This run uses the IHP SG13G2 PDK with a modified .lib file. The gates' delay, capacitance and power values were changed, so the results differ from those of the original IHP SG13G2. The other PDK files (.lef, .gds, wire RC) are unchanged.

<file path="config.mk">
export PLATFORM = ihp-sg13g2
export DESIGN_NAME = wr_pntrs_and_full
export DESIGN_NICKNAME = d
export VERILOG_FILES = /design/src/rtl/fifo_pkg.sv /design/src/rtl/bg_transf.sv /design/src/rtl/gray_sync.sv /design/src/rtl/wr_pntrs_and_full.sv
export SDC_FILE = /design/constraint.sdc
export NUM_CORES = 1
export LEC_CHECK = 0
export ABC_AREA = 1
export BUFFER_PORTS_ARGS = -buffer_cell sg13g2_buf_2
export CORE_AREA = 20 20 83 86
export CTS_BUF_LIST = sg13g2_buf_4
export CTS_CLUSTER_SIZE = 8
export DETAILED_ROUTE_END_ITERATION = 12
export DIE_AREA = 0 0 103 106
export GPL_ROUTABILITY_DRIVEN = 0
export LIB_FILES = /design/modified/sg13g2_stdcell_typ_1p20V_25C.lib
export PLACE_DENSITY_LB_ADDON = 0.25
export SYNTH_ARGS = -nofsm -noshare
export SYNTH_HDL_FRONTEND = slang
export SYNTH_SLANG_ARGS = --single-unit
</file>
<file path="constraint.sdc">
create_clock -name wr_clk_i -period 1.83 [get_ports wr_clk_i]
set_clock_uncertainty 0.05 [all_clocks]
set_input_delay 0.2745 -clock wr_clk_i [delete_from_list [all_inputs] [get_ports wr_clk_i]]
set_output_delay 0.2745 -clock wr_clk_i [all_outputs]
set_load 0.005 [all_outputs]
</file>
<file path="src/rtl/fifo_pkg.sv">
// Shared helpers for the dual-clock FIFO pointer stages: Gray/binary conversion
// and the depth constant derived from the address width.
package fifo_pkg;

  function automatic logic [31:0] bin2gray(input logic [31:0] b);
    return b ^ (b >> 1);
  endfunction

  // Zero-extended Gray codes convert correctly because the upper bits stay 0.
  function automatic logic [31:0] gray2bin(input logic [31:0] g);
    logic [31:0] b;
    b[31] = g[31];
    for (int i = 30; i >= 0; i--) begin
      b[i] = b[i+1] ^ g[i];
    end
    return b;
  endfunction

  function automatic int unsigned depth(input int unsigned aw);
    return 32'd1 << aw;
  endfunction

endpackage

</file>
<file path="src/rtl/bg_transf.sv">
// Combinational binary-to-Gray and Gray-to-binary converter pair, shared in
// form with the read-side pointer stage.
module bg_transf
  import fifo_pkg::*;
#(
  parameter int unsigned W = 4
) (
  input  logic [W-1:0] bin_val,
  output logic [W-1:0] gray_of_bin,
  input  logic [W-1:0] gray_val,
  output logic [W-1:0] bin_of_gray
);

  assign gray_of_bin = W'(bin2gray(32'(bin_val)));
  assign bin_of_gray = W'(gray2bin(32'(gray_val)));

endmodule

</file>
<file path="src/rtl/gray_sync.sv">
// Multi-flop synchroniser for a Gray-coded pointer crossing into this clock
// domain; every stage clears asynchronously.
module gray_sync #(
  parameter int unsigned W      = 4,
  parameter int unsigned STAGES = 2
) (
  input  logic         clk,
  input  logic         rst,
  input  logic [W-1:0] d,
  output logic [W-1:0] q
);

  logic [W-1:0] chain [STAGES];

  always_ff @(posedge clk or posedge rst) begin
    if (rst) begin
      for (int i = 0; i < int'(STAGES); i++) begin
        chain[i] <= '0;
      end
    end else begin
      chain[0] <= d;
      for (int i = 1; i < int'(STAGES); i++) begin
        chain[i] <= chain[i-1];
      end
    end
  end

  assign q = chain[STAGES-1];

endmodule

</file>
<file path="src/rtl/wr_pntrs_and_full.sv">
// Write-domain half of the dual-clock FIFO: binary/Gray write pointer,
// read-pointer synchroniser, registered full flag, almost-full and fill level.
module wr_pntrs_and_full
  import fifo_pkg::*;
#(
  parameter int unsigned AWIDTH          = 3,
  parameter int unsigned ALMOST_FULL_LVL = 6,
  parameter int unsigned SYNC_STAGES     = 2
) (
  input  logic              wr_clk_i,
  input  logic              aclr_i,
  input  logic              wr_req_i,
  input  logic [AWIDTH:0]   rd_pntr_gray_i,
  output logic [AWIDTH-1:0] wr_pntr_o,
  output logic [AWIDTH:0]   wr_pntr_gray_rd_o,
  output logic              wr_full_o,
  output logic              wr_almost_full_o,
  output logic [AWIDTH:0]   wr_usedw_o
);

  localparam int unsigned DEPTH = depth(AWIDTH);
  localparam logic [AWIDTH:0] AF_LVL =
    (AWIDTH+1)'((ALMOST_FULL_LVL > DEPTH) ? DEPTH : ALMOST_FULL_LVL);

  logic [AWIDTH:0] wr_pntr_bin;
  logic [AWIDTH:0] wr_pntr_bin_next;
  logic [AWIDTH:0] wr_pntr_gray_next;
  logic [AWIDTH:0] rd_gray_s;
  logic [AWIDTH:0] rd_bin_s;
  logic [AWIDTH:0] full_match;
  logic            full_next;

  gray_sync #(
    .W      (AWIDTH + 1),
    .STAGES (SYNC_STAGES)
  ) u_rd_sync (
    .clk (wr_clk_i),
    .rst (aclr_i),
    .d   (rd_pntr_gray_i),
    .q   (rd_gray_s)
  );

  bg_transf #(
    .W (AWIDTH + 1)
  ) u_bg (
    .bin_val     (wr_pntr_bin_next),
    .gray_of_bin (wr_pntr_gray_next),
    .gray_val    (rd_gray_s),
    .bin_of_gray (rd_bin_s)
  );

  // Writes are judged only against the registered full flag, so a write is
  // never accepted into a full FIFO even if a read is in flight.
  assign wr_pntr_bin_next = wr_pntr_bin + (AWIDTH+1)'(wr_req_i & ~wr_full_o);

  // A full FIFO's write pointer equals the read pointer one lap ahead, which
  // in Gray code flips the two top bits.
  assign full_match = {~rd_gray_s[AWIDTH:AWIDTH-1], rd_gray_s[AWIDTH-2:0]};
  assign full_next  = (wr_pntr_gray_next == full_match);

  always_ff @(posedge wr_clk_i or posedge aclr_i) begin
    if (aclr_i) begin
      wr_pntr_bin       <= '0;
      wr_pntr_gray_rd_o <= '0;
      wr_full_o         <= 1'b0;
    end else begin
      wr_pntr_bin       <= wr_pntr_bin_next;
      wr_pntr_gray_rd_o <= wr_pntr_gray_next;
      wr_full_o         <= full_next;
    end
  end

  assign wr_pntr_o        = wr_pntr_bin[AWIDTH-1:0];
  assign wr_usedw_o       = wr_pntr_bin - rd_bin_s;
  assign wr_almost_full_o = (wr_usedw_o >= AF_LVL);

endmodule

</file>
<file path="ihp-sg13g2_excerpts/config.mk">
# Excerpt of ihp-sg13g2/config.mk
# The design's config.mk overrides what is set with ?=.
export DONT_USE_CELLS += \
sg13g2_lgcp_1 \
sg13g2_sighold \
sg13g2_slgcp_1 \
sg13g2_dfrbp_2
export MIN_ROUTING_LAYER    ?= Metal2
export MAX_ROUTING_LAYER    ?= Metal5
</file>
<file path="ihp-sg13g2_excerpts/tech.lef">
# Excerpt of ihp-sg13g2/lef/sg13g2_tech.lef
LAYER Metal1
  TYPE ROUTING ;
  DIRECTION HORIZONTAL ;
  PITCH 0.42 ;
  WIDTH 0.16 ;
END Metal1
LAYER Metal2
  TYPE ROUTING ;
  DIRECTION VERTICAL ;
  PITCH 0.48 ;
  WIDTH 0.20 ;
END Metal2
LAYER Metal3
  TYPE ROUTING ;
  DIRECTION HORIZONTAL ;
  PITCH 0.42 ;
  WIDTH 0.20 ;
END Metal3
LAYER Metal4
  TYPE ROUTING ;
  DIRECTION VERTICAL ;
  PITCH 0.48 ;
  WIDTH 0.20 ;
END Metal4
LAYER Metal5
  TYPE ROUTING ;
  DIRECTION HORIZONTAL ;
  PITCH 0.42 ;
  WIDTH 0.20 ;
END Metal5
# Excerpt of ihp-sg13g2/lef/sg13g2_stdcell.lef
SITE CoreSite
  CLASS CORE ;
  SIZE 0.48 BY 3.78 ;
END CoreSite
</file>
<file path="ihp-sg13g2_excerpts/setRC.tcl">
# Excerpt of ihp-sg13g2/setRC.tcl
# kohm/um and pF/um, for estimates until the routed wires are extracted.
set_layer_rc -layer Metal2 -resistance 2.53519E-03 -capacitance 1.69121E-04
set_layer_rc -layer Metal3 -resistance 1.54329E-03 -capacitance 1.82832E-04
set_layer_rc -layer Metal4 -resistance 6.31424E-04 -capacitance 1.66454E-04
set_layer_rc -layer Metal5 -resistance 6.84051E-04 -capacitance 8.57431E-05
set_wire_rc -signal -resistance 2.07259E-03 -capacitance 1.73072E-04
set_wire_rc -clock -resistance 2.48603E-03 -capacitance 1.44812E-04
</file>
<file path="ihp-sg13g2_excerpts/modified/cells.lib">
/* modified .lib (not the original values) */
/* An excerpt, not the whole library; the values are the modified ones that the flow read. It holds,
   for a selection of cell families, the type with the most instances after synthesis (run 1). It
   also covers part of the worst setup path after layout (run 1). Some of that path's arcs have
   their delay table, with only the index points near the path's slews and loads. Further tables are
   examples, with their first few index points only. Everything else is left out. */
/* /design/modified/sg13g2_stdcell_typ_1p20V_25C.lib (modified) */
library (sg13g2_stdcell_typ_1p20V_25C) {
  delay_model : table_lookup;
  capacitive_load_unit (1,pf);
  leakage_power_unit : "1pW";
  time_unit : "1ns";
  voltage_unit : "1V";
  nom_voltage : 1.2;
  power_lut_template (POWER_7x7ds1) {
    variable_1 : input_transition_time;
    variable_2 : total_output_net_capacitance;
  }
  lu_table_template (TIMING_DELAY_7x7ds1) {
    variable_1 : input_net_transition;
    variable_2 : total_output_net_capacitance;
  }
  power_lut_template (passive_POWER_7x1ds1) {
    variable_1 : input_transition_time;
  }
  cell (sg13g2_a21oi_2) {
    area : 14.5152;
    cell_leakage_power : 162.552;
    pin (Y) {
      direction : "output";
      function : "!((A1*A2)+B1)";
      max_capacitance : 0.6;
      timing () {
        related_pin : "A1";
        timing_sense : negative_unate;
        timing_type : combinational;
        cell_rise (TIMING_DELAY_7x7ds1) {
          index_1 ("0.0186, 0.0966, 0.174");
          index_2 ("0.001, 0.0468, 0.078");
          values ( \
            "0.0576304, 0.241002, 0.363153", \
            "0.0908522, 0.284706, 0.407477", \
            "0.108323, 0.321328, 0.445644" \
          );
        }
      }
    }
    pin (A1) {
      direction : "input";
      capacitance : 0.00558052;
    }
    pin (A2) {
      direction : "input";
      capacitance : 0.00583707;
    }
    pin (B1) {
      direction : "input";
      capacitance : 0.00541451;
    }
  }
  cell (sg13g2_buf_2) {
    area : 9.072;
    pin (X) {
      direction : "output";
      function : "A";
      max_capacitance : 0.6;
      timing () {
        related_pin : "A";
        timing_sense : positive_unate;
        timing_type : combinational;
        cell_rise (TIMING_DELAY_7x7ds1) {
          index_1 ("0.0186, 0.0966");
          index_2 ("0.001, 0.0468");
          values ( \
            "0.0768136, 0.172897", \
            "0.128107, 0.225671" \
          );
        }
      }
    }
    pin (A) {
      direction : "input";
      capacitance : 0.0024883;
    }
  }
  cell (sg13g2_dfrbpq_1) {
    area : 48.9888;
    cell_leakage_power : 280.784;
    pin (Q) {
      direction : "output";
      function : "IQ";
      max_capacitance : 0.3;
    }
    pin (CLK) {
      direction : "input";
      capacitance : 0.00271429;
      internal_power () {
        rise_power (passive_POWER_7x1ds1) {
          index_1 ("0.0186, 0.0966");
          values ( \
            "0.0135876, 0.0131124" \
          );
        }
      }
    }
    pin (D) {
      direction : "input";
      capacitance : 0.00139123;
    }
    pin (RESET_B) {
      direction : "input";
      capacitance : 0.00498493;
    }
    ff (IQ,IQN) {
      clear : "RESET_B'";
      clocked_on : "CLK";
      next_state : "D";
    }
  }
  cell (sg13g2_dfrbpq_2) {
    area : 50.8032;
    pin (Q) {
      direction : "output";
      function : "IQ";
      max_capacitance : 0.6;
      timing () {
        related_pin : "CLK";
        timing_sense : non_unate;
        timing_type : rising_edge;
        cell_rise (TIMING_DELAY_7x7ds1) {
          index_1 ("0.0186, 0.0966, 0.174");
          index_2 ("0.001, 0.0468");
          values ( \
            "0.236145, 0.337335", \
            "0.289089, 0.390267", \
            "0.325308, 0.426463" \
          );
        }
      }
    }
    pin (CLK) {
      direction : "input";
      capacitance : 0.00272348;
    }
    pin (D) {
      direction : "input";
      capacitance : 0.00139481;
    }
    pin (RESET_B) {
      direction : "input";
      capacitance : 0.00502811;
    }
    ff (IQ,IQN) {
      clear : "RESET_B'";
      clocked_on : "CLK";
      next_state : "D";
    }
  }
  cell (sg13g2_inv_1) {
    area : 5.4432;
    cell_leakage_power : 44.7323;
    pin (Y) {
      direction : "output";
      function : "!(A)";
      max_capacitance : 0.3;
    }
    pin (A) {
      direction : "input";
      capacitance : 0.00321154;
    }
  }
  cell (sg13g2_inv_2) {
    area : 7.2576;
    pin (Y) {
      direction : "output";
      function : "!(A)";
      max_capacitance : 0.6;
      timing () {
        related_pin : "A";
        timing_sense : negative_unate;
        timing_type : combinational;
        cell_fall (TIMING_DELAY_7x7ds1) {
          index_1 ("0.0186, 0.0966, 0.174");
          index_2 ("0.001, 0.0468");
          values ( \
            "0.0226667, 0.0938836", \
            "0.0448257, 0.153596", \
            "0.0562805, 0.198059" \
          );
        }
      }
    }
    pin (A) {
      direction : "input";
      capacitance : 0.00635587;
    }
  }
  cell (sg13g2_nand2_1) {
    area : 7.2576;
    cell_leakage_power : 58.4968;
    pin (Y) {
      direction : "output";
      function : "!(A*B)";
      max_capacitance : 0.3;
      timing () {
        related_pin : "A";
        timing_sense : negative_unate;
        timing_type : combinational;
        cell_rise (TIMING_DELAY_7x7ds1) {
          index_1 ("0.0186, 0.0966");
          index_2 ("0.001, 0.0234");
          values ( \
            "0.0324867, 0.12421", \
            "0.062499, 0.185204" \
          );
        }
      }
    }
    pin (A) {
      direction : "input";
      capacitance : 0.00328996;
    }
    pin (B) {
      direction : "input";
      capacitance : 0.00339506;
    }
  }
  cell (sg13g2_nor2_1) {
    area : 7.2576;
    cell_leakage_power : 40.6325;
    pin (Y) {
      direction : "output";
      function : "!(A+B)";
      max_capacitance : 0.3;
      internal_power () {
        related_pin : "B";
        rise_power (POWER_7x7ds1) {
          index_1 ("0.0186, 0.0966, 0.174");
          index_2 ("0.001, 0.0234");
          values ( \
            "0.00377877, 0.00448555", \
            "0.00363766, 0.00405706", \
            "0.00389833, 0.00401965" \
          );
        }
      }
    }
    pin (A) {
      direction : "input";
      capacitance : 0.00337515;
    }
    pin (B) {
      direction : "input";
      capacitance : 0.00324016;
    }
  }
  cell (sg13g2_nor2b_2) {
    area : 12.7008;
    pin (Y) {
      direction : "output";
      function : "!(A+!B_N)";
      max_capacitance : 0.6;
      timing () {
        related_pin : "A";
        timing_sense : negative_unate;
        timing_type : combinational;
        cell_rise (TIMING_DELAY_7x7ds1) {
          index_1 ("0.0186, 0.0966");
          index_2 ("0.001, 0.0468, 0.078");
          values ( \
            "0.0285714, 0.155234, 0.239096", \
            "0.0477139, 0.188086, 0.272078" \
          );
        }
      }
    }
    pin (A) {
      direction : "input";
      capacitance : 0.00629553;
    }
    pin (B_N) {
      direction : "input";
      capacitance : 0.00297532;
    }
  }
  cell (sg13g2_nor3_2) {
    area : 16.3296;
    pin (Y) {
      direction : "output";
      function : "!(A+B+C)";
      max_capacitance : 0.6;
      timing () {
        related_pin : "B";
        timing_sense : negative_unate;
        timing_type : combinational;
        cell_rise (TIMING_DELAY_7x7ds1) {
          index_1 ("0.0186, 0.0966");
          index_2 ("0.001, 0.0468");
          values ( \
            "0.0601687, 0.250537", \
            "0.0829965, 0.277594" \
          );
        }
        cell_fall (TIMING_DELAY_7x7ds1) {
          index_1 ("0.0966, 0.174, 0.3294");
          index_2 ("0.001, 0.0468");
          values ( \
            "0.0493016, 0.117095", \
            "0.0633298, 0.150377", \
            "0.0820198, 0.200665" \
          );
        }
      }
    }
    pin (A) {
      direction : "input";
      capacitance : 0.00639326;
    }
    pin (B) {
      direction : "input";
      capacitance : 0.0063845;
    }
    pin (C) {
      direction : "input";
      capacitance : 0.00618475;
    }
  }
  cell (sg13g2_o21ai_1) {
    area : 9.072;
    cell_leakage_power : 70.9184;
    pin (Y) {
      direction : "output";
      function : "!((A1+A2)*B1)";
      max_capacitance : 0.3;
      timing () {
        related_pin : "A1";
        timing_sense : negative_unate;
        timing_type : combinational;
        cell_rise (TIMING_DELAY_7x7ds1) {
          index_1 ("0.0186, 0.0966");
          index_2 ("0.001, 0.0234");
          values ( \
            "0.0862255, 0.288479", \
            "0.122999, 0.330281" \
          );
        }
      }
    }
    pin (A1) {
      direction : "input";
      capacitance : 0.00306811;
    }
    pin (A2) {
      direction : "input";
      capacitance : 0.00303995;
    }
    pin (B1) {
      direction : "input";
      capacitance : 0.00292076;
    }
  }
  cell (sg13g2_xnor2_1) {
    area : 14.5152;
    cell_leakage_power : 171.395;
    pin (Y) {
      direction : "output";
      function : "!(A^B)";
      max_capacitance : 0.3;
      timing () {
        related_pin : "A";
        timing_sense : non_unate;
        timing_type : combinational;
        cell_rise (TIMING_DELAY_7x7ds1) {
          index_1 ("0.0186, 0.0966, 0.174");
          index_2 ("0.001, 0.0234");
          values ( \
            "0.083226, 0.285215", \
            "0.125365, 0.334432", \
            "0.151542, 0.376942" \
          );
        }
      }
      internal_power () {
        related_pin : "B";
        rise_power (POWER_7x7ds1) {
          index_1 ("0.0186, 0.0966");
          index_2 ("0.001, 0.0234, 0.039");
          values ( \
            "0.00962514, 0.00958514, 0.00936677", \
            "0.00921714, 0.0094079, 0.00936154" \
          );
        }
      }
    }
    pin (A) {
      direction : "input";
      capacitance : 0.0069148;
    }
    pin (B) {
      direction : "input";
      capacitance : 0.00625862;
    }
  }
}
</file>
# results with the modified .lib
# Yosys cells after proc, flatten, opt, wreduce, memory -nomap -nowiden
# Cells that the tools add are included.
# totals
register_bits	17
inputBits	7
out_inout_bits	13
# op_classes
n_addsub	2
order_cmp	1
n_eq_ne	1
n_bitwise	7
# ops
cell	n
$add 4x4->4	1
$and 1x4->4	1
$eq 4x4->1	1
$ge 4x3->1 const B	1
$not 1->4	1
$sub 4x4->4	1
$xor 4x3->4	1
$xor 1x1->1	3
$not 2->2	1

# Longest topological paths before layout
# Gate-level depths: netlist (run 1).
# logic_depth
depth_word	5
mapped_depth	14

# Hierarchy
# A second synthesis (run 1) with hierarchy kept.
# hier_totals
cells_unflattened	95
hier_area_um2	1540.4
# by_module_without_submodules
module	n_inst	cells_per_inst	area_per_inst_um2
wr_pntrs_and_full	1	63	932.6
gray_sync	1	13	428.2
bg_transf	1	19	179.6

# Worst setup path before layout (run 1)
# No wires, ideal clock.
# synth_timing
path_kind	register to output
from	register u_rd_sync.chain, in the netlist u_rd_sync.q[3]
to	output wr_almost_full_o
arrival_ps	1119
required_time_ps	1505
slack_ps	387
path_stages_with_launch	13
cell_sequence	dfrbpq_1 nor2_1 nor3_1 nor2_1 nor2b_1 nor3_2 nor2b_1 nor2b_2 nor2b_2 nor2b_1 nor2b_1 nor2_2 nand2_1
# synth_between
elab_chain_cells	5
# synth_lines
element	line_no	rtl
start, declared	gray_sync.sv:13	logic [W-1:0] chain [STAGES];
start signal, assigned by index	gray_sync.sv:23	chain[i] <= chain[i-1];
$xor 1x1->1 (3 in a row)	fifo_pkg.sv:14	b[i] = b[i+1] ^ g[i];
$sub 4x4->4 *	wr_pntrs_and_full.sv:74	assign wr_usedw_o = wr_pntr_bin - rd_bin_s;
$ge 4x3->1 *	wr_pntrs_and_full.sv:75	assign wr_almost_full_o = (wr_usedw_o >= AF_LVL);
end, declared	wr_pntrs_and_full.sv:17	output logic wr_almost_full_o,
# Every way passes the cells marked *; elsewhere a longest branch is shown, timed or not.

# Worst setup path in the final report (run 1)
# Same ends and word-level chain as after synthesis.

# Cells and area after synthesis (run 1), for the excerpt's cell types
# synth_cells_by_type
lib_cell	n	total_area_um2
dfrbpq_1	16	783.8
xnor2_1	10	145.2
nor2_1	9	65.3
inv_1	9	49.0
nor2b_2	6	76.2
nand2_1	4	29.0
inv_2	2	14.5
nor3_2	1	16.3
a21oi_2	1	14.5
o21ai_1	1	9.1
types not in the excerpt (4)	17	166.9
all cells	76	1369.9

# Worst setup path after layout (run 1), arc by arc
# Loads are pin plus wire capacitance. Wire resistance can move a delay away from a plain table lookup.
# layout_launch
path_kind	register to output
launch_clk_at_ns	0.2546
# layout_path_arcs
lib_cell	pins	edge_in_out	input_wire_delay_ns	in_slew_ns	load_pF	cell_delay_ns
dfrbpq_2	CLK->Q	rise->rise	0.0000	0.0467	0.0229	0.3034
inv_2	A->Y	rise->fall	0.0002	0.0821	0.0069	0.0537
nor2b_2	A->Y	fall->rise	0.0000	0.0352	0.0143	0.0702
nor2_2	B->Y	rise->fall	0.0001	0.0706	0.0111	0.0475
nor2b_2	A->Y	fall->rise	0.0001	0.0347	0.0230	0.0945
nor3_2	B->Y	rise->fall	0.0002	0.1024	0.0124	0.0676
nor3_2	B->Y	fall->rise	0.0001	0.0495	0.0186	0.1428
nor2b_2	A->Y	rise->fall	0.0002	0.1394	0.0125	0.0643
nor2b_2	A->Y	fall->rise	0.0001	0.0436	0.0071	0.0521
nor2b_2	A->Y	rise->fall	0.0000	0.0465	0.0163	0.0455
nor3_1	C->Y	fall->rise	0.0001	0.0406	0.0087	0.1222
nor2_2	A->Y	rise->fall	0.0001	0.1357	0.0082	0.0671
nand2_1	A->Y	fall->rise	0.0001	0.0416	0.0030	0.0504
buf_2	A->X	rise->rise	0.0000	0.0550	0.0077	0.1148
# layout_path_end
arrival_ns	1.5520
required_time_ns	1.5055
slack_ns	-0.0465

# results with the modified .lib
==> results of run 1 <==
-- sequential cells by signal (all words and copies together) (netlist names) --
signal,count
wr_pntr_gray_rd_o,3
u_rd_sync.q,4
wr_pntr_bin,4
u_rd_sync.chain,4
wr_full_o,1
-- worst max-delay path by stage --
stage                     slack, ns  cells after the start            from                to
after floorplan                0.39                     12  u_rd_sync.q[3]  wr_almost_full_o
after global placement         0.20                     13  u_rd_sync.q[3]  wr_almost_full_o
after detailed placement       0.15                     13  u_rd_sync.q[3]  wr_almost_full_o
after CTS                     -0.05                     10  u_rd_sync.q[3]  wr_almost_full_o
after global routing          -0.15                     14  u_rd_sync.q[3]  wr_almost_full_o
final                         -0.05                     13  u_rd_sync.q[3]  wr_almost_full_o
-- timing repair --
action / CTS / global route
pin swaps: 4 / 3
resized for setup: 8 / 3
endpoints found under the setup margin: 2 / 2
setup buffers: 2 / 3
-- stage by stage --
stage / instance area [um2] / util, % / power (mW)
after detailed placement: 1557 / 41.25 / 1.421
after floorplan: 1370 / - / 1.196
after CTS: 1677 / 44.42 / 1.650
after global routing: 1711 / 45.34 / 1.735
final: 1711 / 45.34 / 1.636
after global placement: 1557 / 41.25 / 1.412
-- power by group through the flow --
stage / clock network [mW] / registers [mW] / logic (mW)
2_1_floorplan: 0 / 0.796 / 0.400
3_3_place_gp: 0 / 0.801 / 0.611
3_5_place_dp: 0 / 0.802 / 0.618
4_1_cts: 0.217 / 0.797 / 0.636
5_1_grt: 0.233 / 0.813 / 0.689
6_report: 0.210 / 0.800 / 0.627
-- layout by cell type (no fill, tap or decap) --
master,count
a21oi_2,1
dfrbpq_1,13
buf_4,5
nor2_1,6
buf_1,7
nor2_2,7
xnor2_1,10
nor3_1,3
dfrbpq_2,3
nor2b_1,4
nand2_1,4
buf_2,19
inv_1,9
xor2_1,1
o21ai_1,1
nor2b_2,8
nor3_2,4
inv_2,2
-- logic make-up (layout without fill, tap and decap cells) --
| family | Yosys count | in the layout | share of synthesized area, % |
|---|---|---|---|
| AOI/OAI and AO/OA | 2 | 2 | 1.722 |
| xor gates and xnor gates | 11 | 11 | 11.66 |
| buffers and inverters | 11 | 42 | 4.636 |
| DFF | 16 | 16 | 57.22 |
| and+or+nand+nor | 36 | 36 | 24.77 |
-- per-layer routing --
layer | track usage [%] | up-vias | part of all wire (%)
Metal2 | 8.414 | 199 | 59
Metal3 | 4.608 | 4 | 40
Metal5 | 0 | - | 0
Metal4 | 0 | 0 | 0.81
Metal1 | - | 305 | -
-- final cells by class --
| cell class | instances | area [um2] |
|---|---|---|
| Fill cell | 239 | 2063 |
| Sequential cell | 16 | 789.3 |
| Multi-Input combinational cell | 49 | 562.5 |
| Timing Repair Buffer | 26 | 223.2 |
| Clock buffer | 5 | 72.58 |
| Inverter | 11 | 63.50 |
==> results.md, run 1 <==
- Metal3 wire length: 837 um
- P_sw: 368.0 uW
- Crit share post-route: 102.5%
- Share of cells above drive strength 1: 45.79%
- Metal2 wire length: 1.251 mm
- Avg WL per Cell: 19.67 um
- Die height: 106 um
- Setup TNS: -0.07468 ns
- Clock transition at path regs: 0.05 ns
- Die ar.: 10920 um2
- Hold depth: 1
- Largest net degree at the start of global routing: 8
- Fmax: 532.9 MHz
- Sum of buffers and inverters on the critical path: 2
- Reg-to-Reg End: wr_full_o
- Routed Antenna Nets: 0
- Vias post-DR: 508
- Crit path capture type: output port
- Initial DRT Pass Iterations: 4
- Initial antenna violation count: 0
- Int Pwr: 1.268 mW
- Area leader, netlist: dfrbpq_1
- Initial Util: 36.30%
- Status: finished, violations left
- Period minus WS final: 1.876 ns
- Top FF cell, synth: dfrbpq_1
- Slowest cell on crit path: dfrbpq_2
- Static leakage: 72.47 nW
- Synthesized Nets: 83
- Switching share of power: 22.49%
- Failing checks: setup timing
- VDD IR max: 6007 uV
- Vias in the first global route: 554
- Required time worst endpoint: 1.51 ns
- Worst hold path class: in -> reg
- Worst path cell trace: inv_2, nor2b_2, nor2_2, nor2b_2, nor3_2, nor3_2, nor2b_2, nor2b_2, nor2b_2, nor3_1, nor2_2, nand2_1, buf_2
- NumNets Final: 116
- Largest delay share family, worst path: simple AND/OR/NAND/NOR gates
- Core area: 3774 um2
- Die Wd: 103 um
- PwrDens: 956.4 nW/um2
- Slew Viols, Final: 0
- Area share of the largest cell type after synthesis: 57.22%
- CP startpoint kind: flip-flop
- Row count: 16
- WHS Endpoint: u_rd_sync.chain[4]
- Clock power share: 12.8%
- Worst slew pin tran: 0.2557 ns
- Mapped Area: 1370 um2
- Ys Warns: 1
- H-Tree Depth: 2
- Top cells by area, synth: dfrbpq_1 (57%), xnor2_1 (11%), nor2b_2 (5.6%), nor2_1 (4.8%), nor2b_1 (4.0%)
- Synth cell types: 14
- Flop pwr share: 48.9%
- Layout area overhead: 24.90%
- Final worst-path setup slack: -0.04649 ns
- 1st-iter DRT viols: 43
- Num ports: 20
- Skew-Pair Late Insertion Delay: 0.26 ns
- Most used cell, CP: nor2b_2
- Count leader, synth: dfrbpq_1
- Reg2reg setup slack: 0.33 ns
- Post-synth top cells: dfrbpq_1 (16), xnor2_1 (10), inv_1 (9), nor2_1 (9)
- Total CTS buffers: 5
- Critical Path AT: 1.55 ns
- Final setup violation count: 2
- Reg2Reg Depth: 6
- RSZ-0062 raised after global routing: yes
- GR Overflow Total: 0
- FF+latch count, synth: 16
- Hold-fix buffer count after cts: 0
- CTS root buffer: buf_4
- Slew headroom: 89.80%
- Final non-filler cell total: 107
- All-Layer GR Usage: 3.111%
- Register area share after synthesis: 57.22%
- Antenna Cells: 0
- DRC: 0
- Crit Path Max Fanout: 3
- WL Metal4: 17 um
- CTS tree: done
- Reg2reg start: wr_pntr_bin[0]
- Post-Syn Area per Cell: 18.02 um2
- Max-cap viol count: 0
- Worst path max stage delay: 0.30 ns
- Pins over their fanout limit: 0
- Clk sinks: 16
- Final Hold Fails: 0
- Global-route wire length before repair: 3.398 mm
- Tap Count: 0
- Hold Startpoint: rd_pntr_gray_i[0]
- Largest buffer count on any clock path: 2
- Combinational Power Share: 38.3%
- I/O Buffers: 19
- WS Path Type: reg -> out
- Dpl hpwl: 1.651 mm
- Fin Hold WS: 0.08860 ns
- Post-synthesis instance total: 76
- Vias/cell: 4.748
- Dpl ws: 0.1468 ns
- Wire length after detailed routing: 2.105 mm
- Placed Cells: 97
Power figures use the tool's default switching activity.
==> inputs of run 2 (changes only) <==
Settings changed: CAP_MARGIN set to 20, CTS_BUF_LIST sg13g2_buf_4 to not set.
# results with the modified .lib
==> run 2 against run 1 <==
Effect of this change: the flow still finishes with violations (setup timing); die area unchanged; utilization down 0.72 points; fmax up 0.32%; combinational power about the same; clock-buffer cell count unchanged; largest cell class unchanged; largest power group unchanged; sequential power about the same; worst setup slack better by 0.0061 ns.
==> results.md, run 2 (synthesis gave the netlist of run 1 again) <==
- Status: finished, violations left (unchanged)
- Failing checks: setup timing (unchanged)
- Initial Util: 36.30% (unchanged)
- Slowest cell on crit path: dfrbpq_2 (unchanged)
- Combinational Power Share: 40.0% (was 38.3%)
- Vias/cell: 4.748 (unchanged)
- Global-route wire length before repair: 3.427 mm (was 3.398 mm)
- Skew-Pair Late Insertion Delay: 0.26 ns (about the same)
- VDD IR max: 6914 uV (was 6007 uV)
- Area of the multi-input gates: 562.5 um2 (unchanged)
- Final setup violation count: 2 (unchanged)
- Required time worst endpoint: 1.51 ns (about the same)
- DRC: 0 (unchanged)
- Worst slew pin tran: 0.2531 ns (was 0.2557 ns)
- Largest buffer count on any clock path: 2 (unchanged)
- Int Pwr: 1.202 mW (was 1.268 mW)
- Vias post-DR: 508 (unchanged)
- Num ports: 20 (unchanged)
- Layout area overhead: 22.91% (was 24.90%)
- RSZ-0062 raised after global routing: yes (unchanged)
- Tap Count: 0 (unchanged)
- Largest net degree at the start of global routing: 8 (unchanged)
- Crit share post-route: 102.2% (was 102.5%)
- Fmax: 534.6 MHz (was 532.9 MHz)
- Critical path endpoint: wr_almost_full_o (unchanged)
- GR Overflow Total: 0 (unchanged)
- Vias in the first global route: 565 (was 554)
- Die height: 106 um (unchanged)
- Hold Startpoint: rd_pntr_gray_i[0] (unchanged)
- 1st-iter DRT viols: 43 (unchanged)
- Sum of buffers and inverters on the critical path: 2 (unchanged)
- Critical Path AT: 1.55 ns (about the same)
- Most common cell after layout, fill and taps aside: buf_2 (unchanged)
- Initial DRT Pass Iterations: 4 (unchanged)
- Worst path max stage delay: 0.31 ns (was 0.30 ns)
- H-Tree Depth: 2 (unchanged)
- Total CTS buffers: 5 (unchanged)
- Most used cell, CP: nor2b_2 (unchanged)
- Crit Path Max Fanout: 3 (unchanged)
- Routed Antenna Nets: 0 (unchanged)
- Antenna Cells: 0 (unchanged)
- Worst path cell trace: inv_2, nor2b_2, nor2_2, nor2b_2, nor3_2, nor3_2, nor2b_2, nor2b_2, nor2b_2, nor2b_1, nor2b_1, nor2_2, nand2_1, buf_2 (was inv_2, nor2b_2, nor2_2, nor2b_2, nor3_2, nor3_2, nor2b_2, nor2b_2, nor2b_2, nor3_1, nor2_2, nand2_1, buf_2)
- Fin Hold WS: 0.08411 ns (was 0.08860 ns)
- # fillers: 245 (was 239)
- I/O Buffers: 19 (unchanged)
- Wire length after detailed routing: 2.123 mm (was 2.105 mm)
- Pins over their fanout limit: 0 (unchanged)
- Flop pwr share: 50.9% (was 48.9%)
- Reg2reg start: wr_pntr_bin[0] (unchanged)
- Clock transition at path regs: 0.06 ns (was 0.05 ns)
- Initial antenna violation count: 0 (unchanged)
- Row count: 16 (unchanged)
- Largest delay share family, worst path: simple AND/OR/NAND/NOR gates (unchanged)
- NumNets Final: 116 (unchanged)
- FF/Latch Area: 789.3 um2 (unchanged)
- Reg2Reg Depth: 6 (unchanged)
- WS Path Type: reg -> out (unchanged)
- Dpl hpwl: 1.651 mm (unchanged)
- PwrDens: 929.5 nW/um2 (was 956.4 nW/um2)
- Die Wd: 103 um (unchanged)
- CTS tree: done (unchanged)
- Final Cell Area: 1684 um2 (was 1711 um2)
- Reg-to-Reg End: wr_full_o (unchanged)
- Static leakage: 72.63 nW (was 72.47 nW)
- Clk sinks: 16 (unchanged)
- CTS root buffer: buf_2 (was buf_4)
- Core area: 3774 um2 (unchanged)
- Final worst-path setup slack: -0.04043 ns (was -0.04649 ns)
- P_sw: 363.0 uW (was 368.0 uW)
- Avg WL per Cell: 19.84 um (was 19.67 um)
- CP startpoint kind: flip-flop (unchanged)
- Most frequent cells in the layout: buf_2 (24), dfrbpq_1 (13), xnor2_1 (10) (was buf_2 (19), dfrbpq_1 (13), xnor2_1 (10))
- All-Layer GR Usage: 3.102% (was 3.111%)
- CP startpoint: u_rd_sync.q[3] (unchanged)
- Critical path depth in cells: 14 (was 13)
- Slew headroom: 89.91% (was 89.80%)
- Die ar.: 10920 um2 (unchanged)
- Switching share of power: 23.20% (was 22.49%)
- Placed inst area: 1557 um2 (unchanged)
- Max-cap viol count: 0 (unchanged)
- Crit path capture type: output port (unchanged)
- Period minus WS final: 1.870 ns (was 1.876 ns)
- Clock power share: 9.1% (was 12.8%)
- Final Hold Fails: 0 (unchanged)
- Reg2reg setup slack: 0.33 ns (about the same)
- Slew Viols, Final: 0 (unchanged)
- Share of cells above drive strength 1: 45.79% (unchanged)
- Hold-fix buffer count after cts: 0 (unchanged)
- Worst hold path class: in -> reg (unchanged)
-- run 2: what timing repair did --
item,CTS,global route
setup buffers,2,3
pin swaps,4,4
gates resized for setup,8,3
endpoints found under the setup margin,2,4
-- run 2: per-layer routing --
metal   vias up  wire length, um  track usage [%]  share of wire, %
Metal3        4              858            4.674                40
Metal2      199             1237            8.276                58
Metal4        0               28                0               1.3
Metal5        -                0                0                 0
Metal1      305                -                -                 -
-- run 2: worst min-delay path by stage --
stage                               endpoint  slack (ns)  cells past startpoint
final                     u_rd_sync.chain[4]        0.08                      1
after floorplan               u_rd_sync.q[0]        0.21                      0
after CTS                 u_rd_sync.chain[4]        0.07                      1
after global placement        u_rd_sync.q[3]        0.21                      0
after detailed placement      u_rd_sync.q[2]        0.21                      0
after global routing      u_rd_sync.chain[6]        0.04                      1
-- run 2: power groups by stage --
stage / combinational [mW] / clock (mW) / sequential [mW]
global route: 0.691 / 0.165 / 0.808
detailed placement: 0.618 / 0 / 0.802
global placement: 0.611 / 0 / 0.801
floorplan: 0.400 / 0 / 0.796
CTS: 0.637 / 0.149 / 0.794
finish: 0.626 / 0.142 / 0.797
-- run 2: per-stage QoR --
step           setup slack (ns)  utilization, %  power, mW  std cells   TNS, ns
5_1_grt                 -0.1839           44.62      1.664        107   -0.3982
6_report               -0.04043           44.62      1.565        107  -0.06163
2_1_floorplan            0.3869               -      1.196         76         0
4_1_cts                -0.06949           43.70      1.580        104   -0.1191
3_5_place_dp             0.1468           41.25      1.421         97         0
3_3_place_gp             0.1979           41.25      1.412         97         0
-- run 2: cell type report --
type | instances | share of cell area (%)
multi-input combinational | 49 | 33.41
timing repair buffer | 26 | 13.25
inverter | 11 | 3.772
sequential | 16 | 46.88
clock buffer | 5 | 2.694
==> inputs of run 3 (changes only) <==
Settings changed: ABC_AREA 1 to not set, CORE_AREA 20 20 83 86 to not set, CORE_MARGIN set to 20, CORE_UTILIZATION set to 45, DIE_AREA 0 0 103 106 to not set.
# results with the modified .lib
==> run 3 against run 2 <==
Effect of this change: the flow still finishes with violations (setup timing); utilization is 15 points higher; first-iteration DRC count grew to 2.9 times the previous value; via count is 69% higher; fmax is 9.4% lower.
==> results.md, run 3 <==
- Routed Antenna Nets: 0 (unchanged)
- Die ar.: 10580 um2 (was 10920 um2)
- Max-cap viol count: 0 (unchanged)
- Failing checks: setup timing (unchanged)
- Register area share after synthesis: 44.08% (was 57.22%)
- Top FF cell, synth: dfrbpq_1 (unchanged)
- Most frequent cells in the layout: buf_2 (27), buf_1 (23), xnor2_1 (17) (was buf_2 (24), dfrbpq_1 (13), xnor2_1 (10))
- Slew headroom: 84.84% (was 89.91%)
- Area leader, netlist: dfrbpq_1 (unchanged)
- Tap Count: 0 (unchanged)
- Vias in the first global route: 829 (was 565)
- Top cells by area, synth: dfrbpq_1 (44%), xnor2_1 (14%), nor2_1 (4.5%), a21oi_1 (4.1%), xor2_1 (4.1%) (was dfrbpq_1 (57%), xnor2_1 (11%), nor2b_2 (5.6%), nor2_1 (4.8%), nor2b_1 (4.0%))
- Vias post-DR: 860 (was 508)
- Count leader, synth: xnor2_1 (was dfrbpq_1)
- Skew-Pair Late Insertion Delay: 0.26 ns (about the same)
- Slew Viols, Final: 0 (unchanged)
- PwrDens: 846.8 nW/um2 (was 929.5 nW/um2)
- GR Overflow Total: 0 (unchanged)
- Initial Util: 50.26% (was 36.30%)
- Row count: 15 (was 16)
- DRC: 0 (unchanged)
- Pins over their fanout limit: 0 (unchanged)
- Layout area overhead: 18.57% (was 22.91%)
- All-Layer GR Usage: 4.505% (was 3.102%)
- I/O Buffers: 19 (unchanged)
- Area of the multi-input gates: 858.2 um2 (was 562.5 um2)
- Placed Cells: 138 (was 97)
- Die height: 102.9 um (was 106 um)
- Antenna Cells: 0 (unchanged)
- Wire length after detailed routing: 3.194 mm (was 2.123 mm)
- Combinational Power Share: 44.9% (was 40.0%)
- Die Wd: 102.9 um (was 103 um)
- Static leakage: 55.53 nW (was 72.63 nW)
- Post-synthesis instance total: 110 (was 76)
- Post-Syn Area per Cell: 16.16 um2 (was 18.02 um2)
- Clock power share: 9.9% (was 9.1%)
- Period minus WS final: 2.064 ns (was 1.870 ns)
- Clk sinks: 16 (unchanged)
- NumNets Final: 158 (was 116)
- Worst slew pin tran: 0.3802 ns (was 0.2531 ns)
- Post-synth top cells: xnor2_1 (17), dfrbpq_1 (16), nor2_1 (11) (was dfrbpq_1 (16), xnor2_1 (10), inv_1 (9), nor2_1 (9))
- Final non-filler cell total: 152 (was 107)
- H-Tree Depth: 2 (unchanged)
- FF+latch count, synth: 16 (unchanged)
- Synthesized Nets: 117 (was 83)
- Final setup violation count: 5 (was 2)
- Most common cell after layout, fill and taps aside: buf_2 (unchanged)
- Largest buffer count on any clock path: 2 (unchanged)
- Total CTS buffers: 5 (unchanged)
- Fmax: 484.4 MHz (was 534.6 MHz)
- Share of cells above drive strength 1: 23.03% (was 45.79%)
- Crit share post-route: 112.8% (was 102.2%)
- RSZ-0062 raised after global routing: yes (unchanged)
- Crit path capture type: output port (unchanged)
- Core area: 3538 um2 (was 3774 um2)
- Clock transition at path regs: 0.08 ns (was 0.06 ns)
- Final Hold Fails: 0 (unchanged)
- VDD IR max: 5896 uV (was 6914 uV)
- Required time worst endpoint: 1.51 ns (about the same)
- Critical Path AT: 1.74 ns (was 1.55 ns)
- Initial DRT Pass Iterations: 4 (unchanged)
- Largest net degree at the start of global routing: 9 (was 8)
- Dpl ws: -0.01522 ns (was 0.1468 ns)
- Crit Path Max Fanout: 6 (was 3)
- Switching share of power: 27.93% (was 23.20%)
- # fillers: 193 (was 245)
- CTS root buffer: buf_2 (unchanged)
- 1st-iter DRT viols: 126 (was 43)
- CP startpoint kind: flip-flop (unchanged)
- FF/Latch Area: 792.9 um2 (was 789.3 um2)
- Synth cell types: 23 (was 14)
- P_sw: 498.6 uW (was 363.0 uW)
- Status: finished, violations left (unchanged)
- Ys Warns: 1 (unchanged)
- Flop pwr share: 45.2% (was 50.9%)
- CTS tree: done (unchanged)
- Num ports: 20 (unchanged)
- Area share of the largest cell type after synthesis: 44.08% (was 57.22%)
- Vias/cell: 5.658 (was 4.748)
- Worst hold path class: in -> reg (unchanged)
- Pwr Total: 1.785 mW (was 1.565 mW)
- WS Path Type: reg -> out (unchanged)
- Final worst-path setup slack: -0.2345 ns (was -0.04043 ns)
- Dpl hpwl: 2.332 mm (was 1.651 mm)
- Avg WL per Cell: 21.01 um (was 19.84 um)
- Mapped Area: 1778 um2 (was 1370 um2)
- Global-route wire length before repair: 5.198 mm (was 3.427 mm)
- Initial antenna violation count: 0 (unchanged)
- Int Pwr: 1.287 mW (was 1.202 mW)
## run 3: changes by cell type after synthesis, sizes merged, moves of 4 or more
cell	delta
o21ai	+5
xnor2	+7
buf	+9
nand3	+5
xor2	+4
nor2b	-8
a21oi	+7
inv	-7
## run 3: routing by layer
metal	share of wire, %	global-route usage (%)	wire length (um)	vias to the layer above
Metal1	-	-	-	456
Metal2	59	13.05	1873	371
Metal3	37	5.822	1179	30
Metal4	4.0	0.1364	127	3
Metal5	0.44	0	14	-
## run 3: cells by family (layout without fill, tap and decap cells)
| logic type | after synthesis | after routing | share of synthesized area (%) |
|---|---|---|---|
| AO/OA/AOI/OAI | 18 | 18 | 9.894 |
| XOR/XNOR | 22 | 22 | 17.96 |
| AND/OR/NAND/NOR | 41 | 41 | 20.00 |
| buffers and inverters | 13 | 55 | 8.062 |
| flip-flops | 16 | 16 | 44.08 |
## run 3: final cells by class
type,count,share of cell area (%)
multi-input cells,81,40.71
flip-flops and latches,16,37.61
repair buffers,43,17.47
clock buffers,8,3.184
inverters,4,1.033
## run 3: critical path: stages (launching register included)
cell      delay [ns]
dfrbpq_1        0.38
nand2b_1        0.20
nand2_1         0.10
nand4_1         0.24
nand3_1         0.16
a21oi_1         0.12
o21ai_1         0.13
buf_2           0.15
## run 3: metrics by stage
step	instance area [um2]	setup TNS, ns	utilization, %	hold slack, ns
detailed placement	1963	-0.02532	55.49	0.2126
global route	2108	-1.952	59.59	0.01201
CTS	2072	-0.9096	58.56	0.05898
finish	2108	-0.8590	59.59	0.07350
floorplan	1780	-0.1650	-	0.2116
global placement	1963	0	55.49	0.2125
## run 3: power groups by stage
stage	Sequential, mW	Clock, mW	Combinational, mW
2_1_floorplan	0.777	0	0.513
3_3_place_gp	0.809	0	0.761
3_5_place_dp	0.812	0	0.773
4_1_cts	0.804	0.184	0.786
5_1_grt	0.815	0.204	0.890
6_report	0.806	0.177	0.802
## run 3: timing repair
action / in CTS / in global routing
setup buffers: 4 / 3
setup endpoints to repair: 5 / 6
hold buffers: 0 / 0
resized for setup: 5 / 4
pin swaps: 5 / 5
## run 3: worst paths after layout
| kind | from | to | slack [ns] | cells past startpoint |
|---|---|---|---|---|
| worst min register to register | u_rd_sync.chain[5] | u_rd_sync.q[1] | 0.23 | 0 |
| worst max-delay path | u_rd_sync.q[0] | wr_almost_full_o | -0.23 | 7 |
| min in group asynchronous | aclr_i | wr_pntr_bin[3] | 0.59 | 3 |
| worst max register to register | u_rd_sync.q[2] | wr_full_o | 0.09 | 8 |
| worst min-delay path | rd_pntr_gray_i[0] | u_rd_sync.chain[4] | 0.07 | 1 |
| max in group asynchronous | aclr_i | wr_pntr_gray_rd_o[1] | 1.07 | 3 |
